$ cat src/rtl/mem_req_ctrl.sv
// rtl/mem_req_ctrl.sv - in-order data-bus request controller with issue credits and load extension
// Optional misaligned-address trap enabled by defining MEM_REQ_CTRL_ADDR_CHECK_EN.
module mem_req_ctrl #(
    parameter int DEPTH  = 4,
    parameter int PREG_W = 6
) (
    input  logic              clk,
    input  logic              resetn,
    input  logic              mem_issued,
    output logic              wait_mem,
    input  logic              flush,
    input  logic              in_valid,
    input  logic              in_wr,
    input  logic [1:0]        in_size,
    input  logic              in_unsigned,
    input  logic [31:0]       in_addr,
    input  logic [31:0]       in_wdata,
    input  logic [PREG_W-1:0] in_preg,
    output logic              data_req,
    output logic              data_wr,
    output logic [1:0]        data_size,
    output logic [31:0]       data_addr,
    output logic [31:0]       data_wdata,
    input  logic              data_addr_ok,
    input  logic              data_data_ok,
    input  logic [31:0]       data_rdata,
    output logic              cm_valid,
    output logic [PREG_W-1:0] cm_preg,
    output logic [31:0]       cm_data,
    output logic              cm_adel,
    output logic              cm_ades
);
    localparam int IDX_W = $clog2(DEPTH);
    localparam int PTR_W = IDX_W + 1;
    localparam logic [PTR_W-1:0] DEPTH_C = PTR_W'(DEPTH);
    localparam logic [PTR_W-1:0] ONE     = PTR_W'(1);

    logic              req_wr_q    [DEPTH];
    logic [1:0]        req_size_q  [DEPTH];
    logic              req_uns_q   [DEPTH];
    logic [31:0]       req_addr_q  [DEPTH];
    logic [31:0]       req_wdata_q [DEPTH];
    logic [PREG_W-1:0] req_preg_q  [DEPTH];
    logic [PTR_W-1:0]  req_wptr_q, req_wptr_d, req_rptr_q, req_rptr_d;
    logic              head_kill_q, head_kill_d;

    logic [PREG_W-1:0] pend_preg_q [DEPTH];
    logic              pend_wr_q   [DEPTH];
    logic [1:0]        pend_size_q [DEPTH];
    logic              pend_uns_q  [DEPTH];
    logic [1:0]        pend_off_q  [DEPTH];
    logic              pend_kill_q [DEPTH];
    logic [PTR_W-1:0]  pend_wptr_q, pend_wptr_d, pend_rptr_q, pend_rptr_d;

    logic [PTR_W-1:0]  reserved_q, reserved_d;
    logic              cm_valid_q, cm_valid_d, cm_adel_q, cm_adel_d, cm_ades_q, cm_ades_d;
    logic [PREG_W-1:0] cm_preg_q, cm_preg_d;
    logic [31:0]       cm_data_q, cm_data_d;

    logic [IDX_W-1:0]  rh, ph;
    logic [PTR_W-1:0]  req_cnt, pend_cnt, free_cnt;
    logic              req_empty, pend_empty, req_accept, pend_pop;
    logic              in_ok, in_misal, req_push, issue_ok, dok_cm;
    logic [31:0]       load_data, store_data;
    logic [7:0]        lane8;
    logic [15:0]       lane16;
    logic [PTR_W-1:0]  al_cnt;
    logic              al_empty, al_head_wr;
    logic [PREG_W-1:0] al_head_preg;

    assign rh         = req_rptr_q[IDX_W-1:0];
    assign ph         = pend_rptr_q[IDX_W-1:0];
    assign req_cnt    = req_wptr_q - req_rptr_q;
    assign pend_cnt   = pend_wptr_q - pend_rptr_q;
    assign req_empty  = (req_wptr_q == req_rptr_q);
    assign pend_empty = (pend_wptr_q == pend_rptr_q);
    assign free_cnt   = DEPTH_C - reserved_q - req_cnt - pend_cnt - al_cnt;
    assign wait_mem   = (free_cnt == '0);

    assign req_accept = !req_empty && data_addr_ok;
    assign pend_pop   = data_data_ok && !pend_empty;
    assign in_ok      = in_valid && !flush && (reserved_q != '0);
    assign req_push   = in_ok && !in_misal;
    assign issue_ok   = mem_issued && !flush && ((free_cnt != '0) || pend_pop);
    assign dok_cm     = pend_pop && !pend_kill_q[ph] && !flush;

`ifdef MEM_REQ_CTRL_ADDR_CHECK_EN
    // Trapped ops wait here only when a data_ok completion owns the cm slot.
    logic [PREG_W-1:0] al_preg_q [DEPTH];
    logic              al_wr_q   [DEPTH];
    logic [PTR_W-1:0]  al_wptr_q, al_rptr_q;
    logic              al_push, al_pop;

    assign al_cnt       = al_wptr_q - al_rptr_q;
    assign al_empty     = (al_cnt == '0);
    assign al_head_preg = al_preg_q[al_rptr_q[IDX_W-1:0]];
    assign al_head_wr   = al_wr_q[al_rptr_q[IDX_W-1:0]];
    assign in_misal     = in_ok && (((in_size == 2'd1) && in_addr[0]) ||
                                    (in_size[1] && (in_addr[1:0] != 2'b00)));
    assign al_pop       = !dok_cm && !flush && !al_empty;
    assign al_push      = in_misal && (dok_cm || !al_empty);

    always_ff @(posedge clk) begin
        if (!resetn) begin
            al_wptr_q <= '0;
            al_rptr_q <= '0;
        end else if (flush) begin
            al_rptr_q <= al_wptr_q;
        end else begin
            if (al_push) begin
                al_preg_q[al_wptr_q[IDX_W-1:0]] <= in_preg;
                al_wr_q[al_wptr_q[IDX_W-1:0]]   <= in_wr;
                al_wptr_q                       <= al_wptr_q + ONE;
            end
            if (al_pop) begin
                al_rptr_q <= al_rptr_q + ONE;
            end
        end
    end
`else
    assign al_cnt       = '0;
    assign al_empty     = 1'b1;
    assign al_head_preg = '0;
    assign al_head_wr   = 1'b0;
    assign in_misal     = 1'b0;
`endif

    always_comb begin
        case (req_size_q[rh])
            2'd0:    store_data = {4{req_wdata_q[rh][7:0]}};
            2'd1:    store_data = {2{req_wdata_q[rh][15:0]}};
            default: store_data = req_wdata_q[rh];
        endcase
    end

    assign data_req   = !req_empty;
    assign data_wr    = data_req ? req_wr_q[rh]   : 1'b0;
    assign data_size  = data_req ? req_size_q[rh] : 2'd0;
    assign data_addr  = data_req ? req_addr_q[rh] : 32'd0;
    assign data_wdata = data_req ? store_data     : 32'd0;

    always_comb begin
        lane8  = data_rdata[{pend_off_q[ph], 3'b000} +: 8];
        lane16 = data_rdata[{pend_off_q[ph][1], 4'b0000} +: 16];
        case (pend_size_q[ph])
            2'd0:    load_data = {{24{~pend_uns_q[ph] & lane8[7]}}, lane8};
            2'd1:    load_data = {{16{~pend_uns_q[ph] & lane16[15]}}, lane16};
            default: load_data = data_rdata;
        endcase
    end

    always_comb begin
        reserved_d  = flush ? '0 : reserved_q + PTR_W'(issue_ok) - PTR_W'(in_ok);
        req_rptr_d  = req_rptr_q + PTR_W'(req_accept);
        pend_wptr_d = pend_wptr_q + PTR_W'(req_accept);
        pend_rptr_d = pend_rptr_q + PTR_W'(pend_pop);
        // On flush only the head already presented on the bus survives.
        if (flush) begin
            req_wptr_d = req_empty ? req_wptr_q : req_rptr_q + ONE;
        end else begin
            req_wptr_d = req_wptr_q + PTR_W'(req_push);
        end
        if (req_accept) begin
            head_kill_d = 1'b0;
        end else if (flush && !req_empty) begin
            head_kill_d = 1'b1;
        end else begin
            head_kill_d = head_kill_q;
        end
    end

    always_comb begin
        cm_valid_d = 1'b0;
        cm_preg_d  = cm_preg_q;
        cm_data_d  = cm_data_q;
        cm_adel_d  = 1'b0;
        cm_ades_d  = 1'b0;
        if (dok_cm) begin
            cm_valid_d = 1'b1;
            cm_preg_d  = pend_preg_q[ph];
            cm_data_d  = pend_wr_q[ph] ? 32'd0 : load_data;
        end else if (!flush && !al_empty) begin
            cm_valid_d = 1'b1;
            cm_preg_d  = al_head_preg;
            cm_data_d  = 32'd0;
            cm_adel_d  = !al_head_wr;
            cm_ades_d  = al_head_wr;
        end else if (in_misal) begin
            cm_valid_d = 1'b1;
            cm_preg_d  = in_preg;
            cm_data_d  = 32'd0;
            cm_adel_d  = !in_wr;
            cm_ades_d  = in_wr;
        end
    end

    always_ff @(posedge clk) begin
        if (!resetn) begin
            reserved_q  <= '0;
            req_wptr_q  <= '0;
            req_rptr_q  <= '0;
            pend_wptr_q <= '0;
            pend_rptr_q <= '0;
            head_kill_q <= 1'b0;
            cm_valid_q  <= 1'b0;
            cm_preg_q   <= '0;
            cm_data_q   <= '0;
            cm_adel_q   <= 1'b0;
            cm_ades_q   <= 1'b0;
        end else begin
            reserved_q  <= reserved_d;
            req_wptr_q  <= req_wptr_d;
            req_rptr_q  <= req_rptr_d;
            pend_wptr_q <= pend_wptr_d;
            pend_rptr_q <= pend_rptr_d;
            head_kill_q <= head_kill_d;
            cm_valid_q  <= cm_valid_d;
            cm_preg_q   <= cm_preg_d;
            cm_data_q   <= cm_data_d;
            cm_adel_q   <= cm_adel_d;
            cm_ades_q   <= cm_ades_d;
        end
    end

    always_ff @(posedge clk) begin
        if (req_push) begin
            req_wr_q[req_wptr_q[IDX_W-1:0]]    <= in_wr;
            req_size_q[req_wptr_q[IDX_W-1:0]]  <= in_size;
            req_uns_q[req_wptr_q[IDX_W-1:0]]   <= in_unsigned;
            req_addr_q[req_wptr_q[IDX_W-1:0]]  <= in_addr;
            req_wdata_q[req_wptr_q[IDX_W-1:0]] <= in_wdata;
            req_preg_q[req_wptr_q[IDX_W-1:0]]  <= in_preg;
        end
        for (int i = 0; i < DEPTH; i++) begin
            if (flush) begin
                pend_kill_q[i] <= 1'b1;
            end
        end
        if (req_accept) begin
            pend_preg_q[pend_wptr_q[IDX_W-1:0]] <= req_preg_q[rh];
            pend_wr_q[pend_wptr_q[IDX_W-1:0]]   <= req_wr_q[rh];
            pend_size_q[pend_wptr_q[IDX_W-1:0]] <= req_size_q[rh];
            pend_uns_q[pend_wptr_q[IDX_W-1:0]]  <= req_uns_q[rh];
            pend_off_q[pend_wptr_q[IDX_W-1:0]]  <= req_addr_q[rh][1:0];
            pend_kill_q[pend_wptr_q[IDX_W-1:0]] <= head_kill_q | flush;
        end
    end

    assign cm_valid = cm_valid_q;
    assign cm_preg  = cm_preg_q;
    assign cm_data  = cm_data_q;
    assign cm_adel  = cm_adel_q;
    assign cm_ades  = cm_ades_q;

`ifndef SYNTHESIS
    a_in_no_credit: assert property (@(posedge clk) disable iff (!resetn)
        !(in_valid && !flush && (reserved_q == '0)));
    a_dok_empty: assert property (@(posedge clk) disable iff (!resetn)
        !(data_data_ok && pend_empty));
`endif
endmodule

$ cat config.mk
export PLATFORM = asap7
export DESIGN_NAME = mem_req_ctrl
export DESIGN_NICKNAME = d
export VERILOG_FILES = /design/src/rtl/mem_req_ctrl.sv
export SDC_FILE = /design/constraint.sdc
export NUM_CORES = 1
export LEC_CHECK = 0
export ABC_CLOCK_PERIOD_IN_PS = 960
export BUFFER_PORTS_ARGS = -buffer_cell BUFx2_ASAP7_75t_R
export CAP_MARGIN = 15
export CORE_MARGIN = 0.75
export CORE_UTILIZATION = 25
export CORNER = BC
export CTS_CLUSTER_SIZE = 20
export DETAILED_ROUTE_END_ITERATION = 10
export PLACE_DENSITY = 0.45
export SYNTH_ARGS = -nofsm -noshare
export SYNTH_HDL_FRONTEND = slang
export SYNTH_SLANG_ARGS = --single-unit
export TNS_END_PERCENT = 1
$ cat constraint.sdc
# times in ps, capacitances in fF
create_clock -name clk -period 960 [get_ports clk]
set_input_delay 192 -clock clk [delete_from_list [all_inputs] [get_ports clk]]
set_output_delay 192 -clock clk [all_outputs]
set_load 1 [all_outputs]
==> results of run 1 <==
-- through the flow --
step / area [um2] / hold slack, ps / setup WS (ps) / power (mW)
2_1_floorplan: 281 / 35.5 / 457 / 1.90
3_3_place_gp: 295 / 36.1 / 393 / 2.05
3_5_place_dp: 295 / 36.5 / 391 / 2.06
4_1_cts: 304 / 36.8 / 304 / 2.55
5_1_grt: 304 / 37.4 / 268 / 2.62
6_report: 304 / 36.4 / 289 / 2.53
-- cell usage after synthesis, drive strengths merged --
cell type	n	share of area (%)
BUF	170	4.6
OA21	146	5.3
OA31	1	0.078
AO21	385	12
AND2	160	5.0
AO22	2	0.094
NOR2	240	7.5
OR5	1	0.042
AOI21	18	0.75
AO32	9	0.37
AO222	4	0.25
INV	193	3.0
FA	5	0.36
OAI21	24	1.0
OR3	28	0.87
NAND3	1	0.057
OA211	178	7.4
AO221	3	0.16
NAND2	185	5.8
XNOR2	19	1.1
AO33	1	0.052
AND3	17	0.54
XOR2	6	0.34
TIELO	1	0.016
DFFHQN	403	42
OR2	39	1.2
AO211	4	0.33
-- flip-flops by register name (all words and copies together), names as in the netlist, 6 cells and up --
| signal | cells |
|---|---|
| cm_data | 32 |
| pend_preg_q | 24 |
| pend_size_q | 8 |
| pend_off_q | 8 |
| cm_preg | 6 |
| req_wdata_q | 128 |
| req_preg_q | 24 |
| req_size_q | 8 |
| req_addr_q | 128 |
-- worst reg2reg max path, stage by stage (launching register included) --
cell and delay [ps]:
DFFHQNx1 80, INVx1 66, FAx1 64, OR2x2 26, FAx1 19, XOR2x2 32, XNOR2x2 25, XNOR2x2 22
OA31x2 26, XNOR2x2 26, AND3x1 16, FAx1 20, XNOR2x2 29, XNOR2x2 20, AND3x1 17
-- layer usage --
layer / global-route usage, % / share of wire [%]
M7: 0 / 0
M6: 0 / 0
M5: 1.96 / 4.0
M4: 2.22 / 8.2
M3: 13.6 / 46
M2: 16.2 / 42
-- power breakdown --
part           total, mW  leakage (nW)  internal, mW  switching, mW
Clock              0.496          8.92         0.255          0.241
Sequential          1.05          59.3         0.923          0.131
Combinational      0.983           136         0.543          0.440
Total               2.53           204          1.72          0.812
-- final timing paths --
kind,from,endpoint,cells past startpoint
max,req_rptr_q[1]$_SDFF_PN0_,data_wdata[8],6
min,pend_preg_q[0][0]$_DFFE_PP_,pend_preg_q[0][0]$_DFFE_PP_,1
max reg2reg,pend_rptr_q[0]$_SDFF_PN0_,reserved_q[2]$_SDFF_PP0_,14
min reg2reg,pend_preg_q[0][0]$_DFFE_PP_,pend_preg_q[0][0]$_DFFE_PP_,1
-- logic make-up (layout without fill, tap and decap cells) --
group | Yosys count | after routing | share of synthesized area (%)
XOR/XNOR | 25 | 25 | 1.43
other | 1 | 2 | 0.0156
AND/OR/NAND/NOR | 671 | 671 | 21.0
AO/OA/AOI/OAI | 775 | 775 | 27.8
flip-flops | 403 | 403 | 41.9
adder cells (fa/ha/maj) | 5 | 5 | 0.364
buffers and inverters | 363 | 463 | 7.56
-- final cells by class --
type / count / area [um2]
clock buffer: 33 / 8.62
clock inverter: 5 / 0.539
fill: 5025 / 808
inverter: 193 / 8.47
multi-input combinational: 1476 / 142
sequential: 403 / 118
tap: 308 / 8.98
tie: 2 / 0.0875
timing repair buffer: 232 / 17.4
==> impl_metrics.env, run 1 <==
export IMPL_layout_commonest_cell="DFFHQNx1"
export IMPL_rrSetupSlack_ps=458
export IMPL_crit_path_max_incr_delay_ps=82
export IMPL_final_cell_mix="DFFHQNx1 (401), AO21x1 (385), NOR2x1 (240)"
export IMPL_area_delta_synth_final_pct=8.34
export IMPL_setup_worst_path_class="reg -> out"
export IMPL_cts_tree="built"
export IMPL_grt_max_degree=138
export IMPL_worst_path_most_repeated_cell="OA211x2"
export IMPL_firstDrtPassIters=4
export IMPL_synth_seq_cells=403
export IMPL_ys_seq_area_share_pct=41.9
export IMPL_crit_arrival_ps=479
export IMPL_cts_resized_gates=0
export IMPL_crit_fanout=99
export IMPL_yosysUniqueCellTypes=32
export IMPL_rsz0062_at_grt="false"
export IMPL_clkTransAtPathRegs_ps=14
export IMPL_io_buffers=220
export IMPL_wl_per_cell_um=2.75
export IMPL_via_per_inst=7.32
export IMPL_n_antenna_cell=0
export IMPL_setup_viol=0
export IMPL_num_rows=123
export IMPL_cpLargestDelayFamily="compound AO/OA/AOI/OAI gates"
export IMPL_leakage_nw=204
export IMPL_wl_m3_mm=3.36
export IMPL_status="complete, but fails checks"
export IMPL_cp_required_ps=768
export IMPL_ant_nets=0
export IMPL_max_cap_violations=0
export IMPL_fin_skew_ps=7.67
export IMPL_grt_pass1_wl_mm=10.7
export IMPL_die_w_um=35.0
export IMPL_hp_class="reg -> reg"
export IMPL_drc_errors=0
export IMPL_clockRootBuffer="BUFx8"
export IMPL_layout_drive_gt1_share_pct=35.8
export IMPL_final_setup_tns_ps=0
export IMPL_globalplace_congestion=0.540
export IMPL_hold_viol=0
export IMPL_end_kind="primary output"
export IMPL_pwr_density_cell_mw_per_mm2=8330
export IMPL_htreeDepth=1
export IMPL_dp_cells=2614
export IMPL_cts_sinks=403
export IMPL_fp_dieH_um=35.0
export IMPL_num_io_pins=223
export IMPL_final_core_util_pct=27.3
export IMPL_postSynthAreaPerCell_um2=0.125
export IMPL_vias=19400
export IMPL_routed_wl_m4_um=600
export IMPL_postCtsSetupRepairBufs=0
export IMPL_ctsHoldBuffers=0
export IMPL_syn_instance_count=2243
export IMPL_fmax_mhz=1490
export IMPL_cts_buffer_depth=3
export IMPL_cp_buffers_inverters=2
export IMPL_totalWireLength_mm=7.28
export IMPL_grt_pass1_vias=17600
export IMPL_drtIter0Drc=328
export IMPL_fin_nets=2451
export IMPL_period_share_pct=69.9
export IMPL_layout_cells_non_filler=2652
export IMPL_slew_headroom_pct=-11.5
export IMPL_slowest_stage="DFFHQNx3"
export IMPL_cts_buffers_inserted=25
export IMPL_slew_viol_final=28
export IMPL_coreArea_mm2=0.00111
export IMPL_fp_dieArea_mm2=0.00123
export IMPL_yosys_warnings=1
export IMPL_wl_m2_mm=3.03
export IMPL_tightest_slew_ps=357
export IMPL_gr_usage_all_layers_pct=6.96
export IMPL_path_cells="BUFx6f -> OA211x2 -> NOR2x1 -> NAND2x1 -> OA211x2 -> BUFx2"
export IMPL_peakVddDrop_v=0.00216
export IMPL_violations="max-slew violations"
export IMPL_dpl_hpwl_mm=4.68
export IMPL_overflow=0
export IMPL_insertion_delay_ps=76
export IMPL_start_util_pct=25.2
export IMPL_min_period_ps=671
export IMPL_start_kind="flip-flop"
export IMPL_syn_area_um2=281
Note: power is estimated with default switching activity, not from simulation.
==> run 2, diff against run 1 <==
--- a/config.mk
+++ b/config.mk
@@ -5,7 +5,7 @@
 export SDC_FILE = /design/constraint.sdc
 export NUM_CORES = 1
 export LEC_CHECK = 0
-export ABC_CLOCK_PERIOD_IN_PS = 960
+export ABC_CLOCK_PERIOD_IN_PS = 658
 export BUFFER_PORTS_ARGS = -buffer_cell BUFx2_ASAP7_75t_R
 export CAP_MARGIN = 15
 export CORE_MARGIN = 0.75
==> constraint.sdc (replaced) <==
# times in ps, capacitances in fF
create_clock -name clk -period 658 [get_ports clk]
set_input_delay 131.6 -clock clk [delete_from_list [all_inputs] [get_ports clk]]
set_output_delay 131.6 -clock clk [all_outputs]
set_load 1 [all_outputs]
==> run 2 against run 1 <==
The flow now finishes without violations. Via count fell by 0.27%. Sequential power rose by 46%. Non-clock buffer count grew 8. Setup slack got worse by 200 ps. Critical path depth rose by 3. Final cell count up 0.34%. Critical endpoint is now data_wdata[29].
==> impl_metrics.env, run 2 (synthesized netlist as in run 1, its figures left out) <==
export IMPL_status="finished clean"
export IMPL_vias=19400
export IMPL_setup_worst_path_class="reg -> out"
export IMPL_max_cap_violations=0
export IMPL_cts_buffer_depth=3
export IMPL_fp_dieH_um=35.0
export IMPL_start_kind="flip-flop"
export IMPL_fmax_mhz=1760
export IMPL_drc_errors=0
export IMPL_seqPwrFrac_pct=41.5
export IMPL_leakage_nw=205
export IMPL_pwr_density_cell_mw_per_mm2=12100
export IMPL_io_buffers=220
export IMPL_firstDrtPassIters=4
export IMPL_p_switching_mw=1.19
export IMPL_grt_max_degree=116
export IMPL_wl_per_cell_um=2.72
export IMPL_clkPwrFrac_pct=19.5
export IMPL_crit_path_max_incr_delay_ps=79
export IMPL_wl_m3_mm=3.32
export IMPL_globalplace_congestion=0.539
export IMPL_num_rows=123
export IMPL_final_setup_tns_ps=0
export IMPL_crit_fanout=61
export IMPL_cp_required_ps=526
export IMPL_swShare_pct=32.2
export IMPL_slowest_stage="DFFHQNx3"
export IMPL_tightest_slew_ps=264
export IMPL_crit_arrival_ps=437
export IMPL_layout_cell_area_non_filler_um2=305
export IMPL_place_area_um2=296
export IMPL_layout_drive_gt1_share_pct=36.0
export IMPL_coreArea_mm2=0.00111
export IMPL_combPwrFrac_pct=39.1
export IMPL_layout_commonest_cell="DFFHQNx1"
export IMPL_num_io_pins=223
export IMPL_setup_viol=0
export IMPL_peakVddDrop_v=0.00352
export IMPL_slew_headroom_pct=17.4
export IMPL_routed_wl_m4_um=602
export IMPL_drtIter0Drc=335
export IMPL_fin_nets=2459
export IMPL_min_period_ps=568
export IMPL_hold_viol=0
export IMPL_cts_sinks=403
export IMPL_die_w_um=35.0
export IMPL_cts_resized_gates=0
export IMPL_clockRootBuffer="BUFx8"
export IMPL_cpLargestDelayFamily="buffers and inverters"
export IMPL_path_cells="BUFx3 -> BUFx3 -> OR2x2 -> OAI21x1 -> AO21x1 -> OA21x2 -> AO21x1 -> OA211x2 -> BUFx2"
export IMPL_dpl_hpwl_mm=4.68
export IMPL_totalWireLength_mm=7.25
export IMPL_clkTransAtPathRegs_ps=13
export IMPL_overflow=0
export IMPL_wl_m2_mm=3.01
export IMPL_ant_nets=0
export IMPL_area_delta_synth_final_pct=8.56
export IMPL_p_int_mw=2.51
export IMPL_fin_skew_ps=8.66
export IMPL_final_cell_mix="DFFHQNx1 (401), AO21x1 (385), NOR2x1 (240)"
export IMPL_htreeDepth=1
export IMPL_slew_viol_final=0
export IMPL_hp_class="reg -> reg"
export IMPL_start_util_pct=25.2
export IMPL_grt_pass1_vias=17900
export IMPL_cp_buffers_inverters=3
export IMPL_rsz0062_at_grt="false"
export IMPL_ctsHoldBuffers=0
export IMPL_gr_usage_all_layers_pct=6.95
export IMPL_cts_tree="built"
export IMPL_nFillCells=4980
export IMPL_multi_input_area_um2=142
export IMPL_n_antenna_cell=0
export IMPL_cts_buffers_inserted=25
export IMPL_insertion_delay_ps=76
export IMPL_grt_pass1_wl_mm=10.7
export IMPL_end_kind="primary output"
export IMPL_postCtsSetupRepairBufs=0
export IMPL_via_per_inst=7.27
export IMPL_regArea_um2=118
export IMPL_fp_dieArea_mm2=0.00123
export IMPL_period_share_pct=86.4
## run 2: cell types whose count changed in the layout (fill, tap and decap cells not counted)
cell / previous run / this run
BUFx4f: 3 / 2
BUFx10: 0 / 1
BUFx3: 7 / 17
BUFx6f: 5 / 2
BUFx2: 223 / 224
INVx3: 1 / 4
INVx5: 2 / 0
## run 2: worst reg2reg max path, stage by stage, from the launching register on
cell and delay (ps):
DFFHQNx1 61, INVx1 38, FAx1 60, FAx1 61, FAx1 30, XOR2x2 32
XNOR2x2 25, XNOR2x2 22, OA31x2 26, XNOR2x2 26, AND3x1 16, FAx1 20
XNOR2x2 29, XNOR2x2 20, AND3x1 18
## run 2: power by group through the flow
stage / clock (mW) / sequential (mW) / combinational [mW]
after global placement: 0 / 1.56 / 1.44
final: 0.719 / 1.53 / 1.45
after global routing: 0.762 / 1.55 / 1.52
after CTS: 0.736 / 1.54 / 1.45
after detailed placement: 0 / 1.57 / 1.45
after floorplan: 0 / 1.55 / 1.23
## run 2: metrics by stage
stage | hold WS (ps) | power (mW) | setup slack, ps | std cells | util (%)
2_1_floorplan | 35.5 | 2.78 | 191 | 2244 | -
3_3_place_gp | 36.2 | 3.00 | 167 | 2621 | 26.6
3_5_place_dp | 36.6 | 3.01 | 161 | 2622 | 26.6
4_1_cts | 36.8 | 3.73 | 85.9 | 2661 | 27.4
5_1_grt | 37.2 | 3.83 | 74.3 | 2661 | 27.4
6_report | 36.6 | 3.70 | 89.7 | 2661 | 27.4
## run 2: worst paths after layout
path / startpoint / end / slack, ps / cells after the start
max: req_rptr_q[1]$_SDFF_PN0_ / data_wdata[29] / 90 / 9
max reg2reg: pend_wptr_q[1]$_SDFF_PN0_ / reserved_q[2]$_SDFF_PP0_ / 166 / 14
min: pend_preg_q[0][1]$_DFFE_PP_ / pend_preg_q[0][1]$_DFFE_PP_ / 37 / 1
min reg2reg: pend_preg_q[0][1]$_DFFE_PP_ / pend_preg_q[0][1]$_DFFE_PP_ / 37 / 1
## run 2: area by class of cell
cell class,instances,area share (%)
Inverter,193,2.78
Tap cell,308,2.95
Clock buffer,33,2.81
Sequential cell,403,38.6
Tie cell,2,0.0287
Clock inverter,6,0.182
Multi-Input combinational cell,1476,46.7
Timing Repair Buffer,240,5.92
## run 2: routing by layer
| metal | GRT usage, % | up-vias | part of all wire (%) |
|---|---|---|---|
| M7 | 0 | - | 0 |
| M6 | 0 | 0 | 0 |
| M5 | 2.07 | 0 | 4.4 |
| M4 | 2.34 | 196 | 8.3 |
| M3 | 13.7 | 769 | 46 |
| M2 | 15.9 | 10800 | 41 |
| M1 | - | 7606 | - |
==> run 3, diff against run 2 <==
--- a/config.mk
+++ b/config.mk
@@ -11,6 +11,7 @@
 export CORE_MARGIN = 0.75
 export CORE_UTILIZATION = 25
 export CORNER = BC
+export CTS_BUF_LIST = BUFx4_ASAP7_75t_R BUFx8_ASAP7_75t_R
 export CTS_CLUSTER_SIZE = 20
 export DETAILED_ROUTE_END_ITERATION = 10
 export PLACE_DENSITY = 0.45
==> run 3 against run 2 <==
Maximum frequency grew 1.6%. Final cell count grew 2.1%. Register-to-register slack is essentially flat. Final area grew 1.8%. Via count grew 1.4%. Power grew 5.0%. Critical path type unchanged. Largest power group unchanged. Highest routed layer unchanged.
==> impl_metrics.env, run 3 (synthesized netlist as in run 1, its figures left out) <==
export IMPL_area_delta_synth_final_pct=10.5
export IMPL_wl_m3_mm=3.30
export IMPL_totalWireLength_mm=7.30
export IMPL_num_io_pins=223
export IMPL_hold_viol=0
export IMPL_cts_tree="built"
export IMPL_via_per_inst=7.22
export IMPL_vias=19600
export IMPL_combPwrFrac_pct=37.2
export IMPL_peakVddDrop_v=0.00267
export IMPL_period_share_pct=85.0
export IMPL_slew_headroom_pct=10.9
export IMPL_start_util_pct=25.2
export IMPL_grt_max_degree=116
export IMPL_globalplace_congestion=0.539
export IMPL_htreeDepth=2
export IMPL_p_switching_mw=1.20
export IMPL_postCtsSetupRepairBufs=0
export IMPL_dpl_hpwl_mm=4.68
export IMPL_slew_viol_final=0
export IMPL_cts_buffer_depth=3
export IMPL_layout_cell_area_non_filler_um2=310
export IMPL_start_kind="flip-flop"
export IMPL_rrSetupSlack_ps=166
export IMPL_fp_dieH_um=35.0
export IMPL_gr_usage_all_layers_pct=7.06
export IMPL_rr_worst_depth=14
export IMPL_cts_buffers_inserted=52
export IMPL_r2r_start="pend_wptr_q[1]$_SDFF_PN0_"
export IMPL_swShare_pct=31.0
export IMPL_max_cap_violations=0
export IMPL_cp_required_ps=526
export IMPL_leakage_nw=208
export IMPL_drc_errors=0
export IMPL_io_buffers=220
export IMPL_min_to="pend_preg_q[0][1]$_DFFE_PP_"
export IMPL_layout_drive_gt1_share_pct=37.5
export IMPL_grt_pass1_wl_mm=10.8
export IMPL_clkTransAtPathRegs_ps=12
export IMPL_whs_path_depth=1
export IMPL_insertion_delay_ps=69
export IMPL_place_area_um2=296
export IMPL_setup_worst_path_class="reg -> out"
export IMPL_cts_resized_gates=0
export IMPL_fin_skew_ps=4.96
export IMPL_min_period_ps=559
export IMPL_ant_nets=0
export IMPL_ctsHoldBuffers=0
export IMPL_final_cell_mix="DFFHQNx1 (401), AO21x1 (385), NOR2x1 (240)"
export IMPL_status="finished clean"
export IMPL_n_antenna_cell=0
export IMPL_wl_per_cell_um=2.69
export IMPL_crit_fanout=61
export IMPL_nFillCells=5012
export IMPL_path_cells="BUFx3 -> BUFx3 -> OR2x2 -> OAI21x1 -> AO21x1 -> OA21x2 -> AO21x1 -> OA211x2 -> BUFx2"
export IMPL_die_w_um=35.0
export IMPL_hp_class="reg -> reg"
export IMPL_coreArea_mm2=0.00111
export IMPL_num_rows=123
export IMPL_pwr_density_cell_mw_per_mm2=12500
export IMPL_layout_commonest_cell="DFFHQNx1"
export IMPL_crit_arrival_ps=428
export IMPL_fmax_mhz=1790
export IMPL_tightest_slew_ps=285
export IMPL_firstDrtPassIters=4
export IMPL_clockRootBuffer="BUFx8"
export IMPL_final_setup_tns_ps=0
export IMPL_wl_m2_mm=3.01
export IMPL_rsz0062_at_grt="false"
export IMPL_crit_path_max_incr_delay_ps=79
export IMPL_fp_dieArea_mm2=0.00123
export IMPL_crit_reg2reg_capture="reserved_q[2]$_SDFF_PP0_"
export IMPL_p_int_mw=2.68
export IMPL_fin_nets=2486
export IMPL_setup_viol=0
export IMPL_drtIter0Drc=333
export IMPL_hp_start="pend_preg_q[0][1]$_DFFE_PP_"
export IMPL_clkPwrFrac_pct=23.2
export IMPL_grt_pass1_vias=18200
export IMPL_cts_sinks=403
export IMPL_overflow=0
export IMPL_end_kind="primary output"
export IMPL_slowest_stage="DFFHQNx3"
export IMPL_routed_wl_m4_um=639
export IMPL_seqPwrFrac_pct=39.6
## run 3: how the worst max path moves through the flow
stage | start | end | slack [ps] | depth (start not counted)
final | req_rptr_q[1]$_SDFF_PN0_ | data_wdata[29] | 99 | 9
after CTS | pend_wptr_q[1]$_SDFF_PN0_ | wait_mem | 90 | 9
after global placement | pend_wptr_q[1]$_SDFF_PN0_ | reserved_q[2]$_SDFF_PP0_ | 167 | 14
after floorplan | req_rptr_q[0]$_SDFF_PN0_ | reserved_q[2]$_SDFF_PP0_ | 191 | 18
after global routing | pend_wptr_q[1]$_SDFF_PN0_ | wait_mem | 77 | 9
after detailed placement | pend_wptr_q[1]$_SDFF_PN0_ | reserved_q[2]$_SDFF_PP0_ | 161 | 14
## run 3: critical path: cells and delay by family, from the launching register on
family	cells	cell delay [ps]
buffers and inverters	3	126
AOI/OAI and AO/OA	5	80
DFF	1	79
and+or+nand+nor	1	34
## run 3: power groups by stage
stage / Clock (mW) / Combinational (mW) / Sequential, mW
floorplan: 0 / 1.23 / 1.55
finish: 0.901 / 1.45 / 1.54
detailed placement: 0 / 1.45 / 1.57
global route: 0.949 / 1.52 / 1.55
global placement: 0 / 1.44 / 1.56
CTS: 0.916 / 1.45 / 1.54
## run 3: routing by layer
metal	global-route usage, %	vias up	share of wire [%]
M6	0	0	0
M7	0	-	0
M4	2.81	220	8.8
M5	2.31	0	4.8
M1	-	7689	-
M2	15.9	10900	41
M3	13.5	843	45
## run 3: layout make-up
class                   instances  area, um2  share of cell area, %
clock buffers                  90       14.1                   4.54
clock inverters                 5      0.408                  0.132
inverters                     193       8.47                   2.73
multi-input cells            1476        142                   45.9
flip-flops and latches        403        118                   37.9
well taps                     308       8.98                   2.90
tie cells                       2     0.0875                 0.0282
repair buffers                240       18.0                   5.81
## run 3: through the flow
step,std cells,hold WS (ps),power [mW],setup slack (ps),utilization [%]
final,2717,36.7,3.88,98.7,27.9
after global routing,2717,37.3,4.02,77.2,27.9
after CTS,2717,36.9,3.91,89.7,27.9
after detailed placement,2622,36.6,3.01,161,26.6
after global placement,2621,36.2,3.00,167,26.6
after floorplan,2244,35.5,2.78,191,-
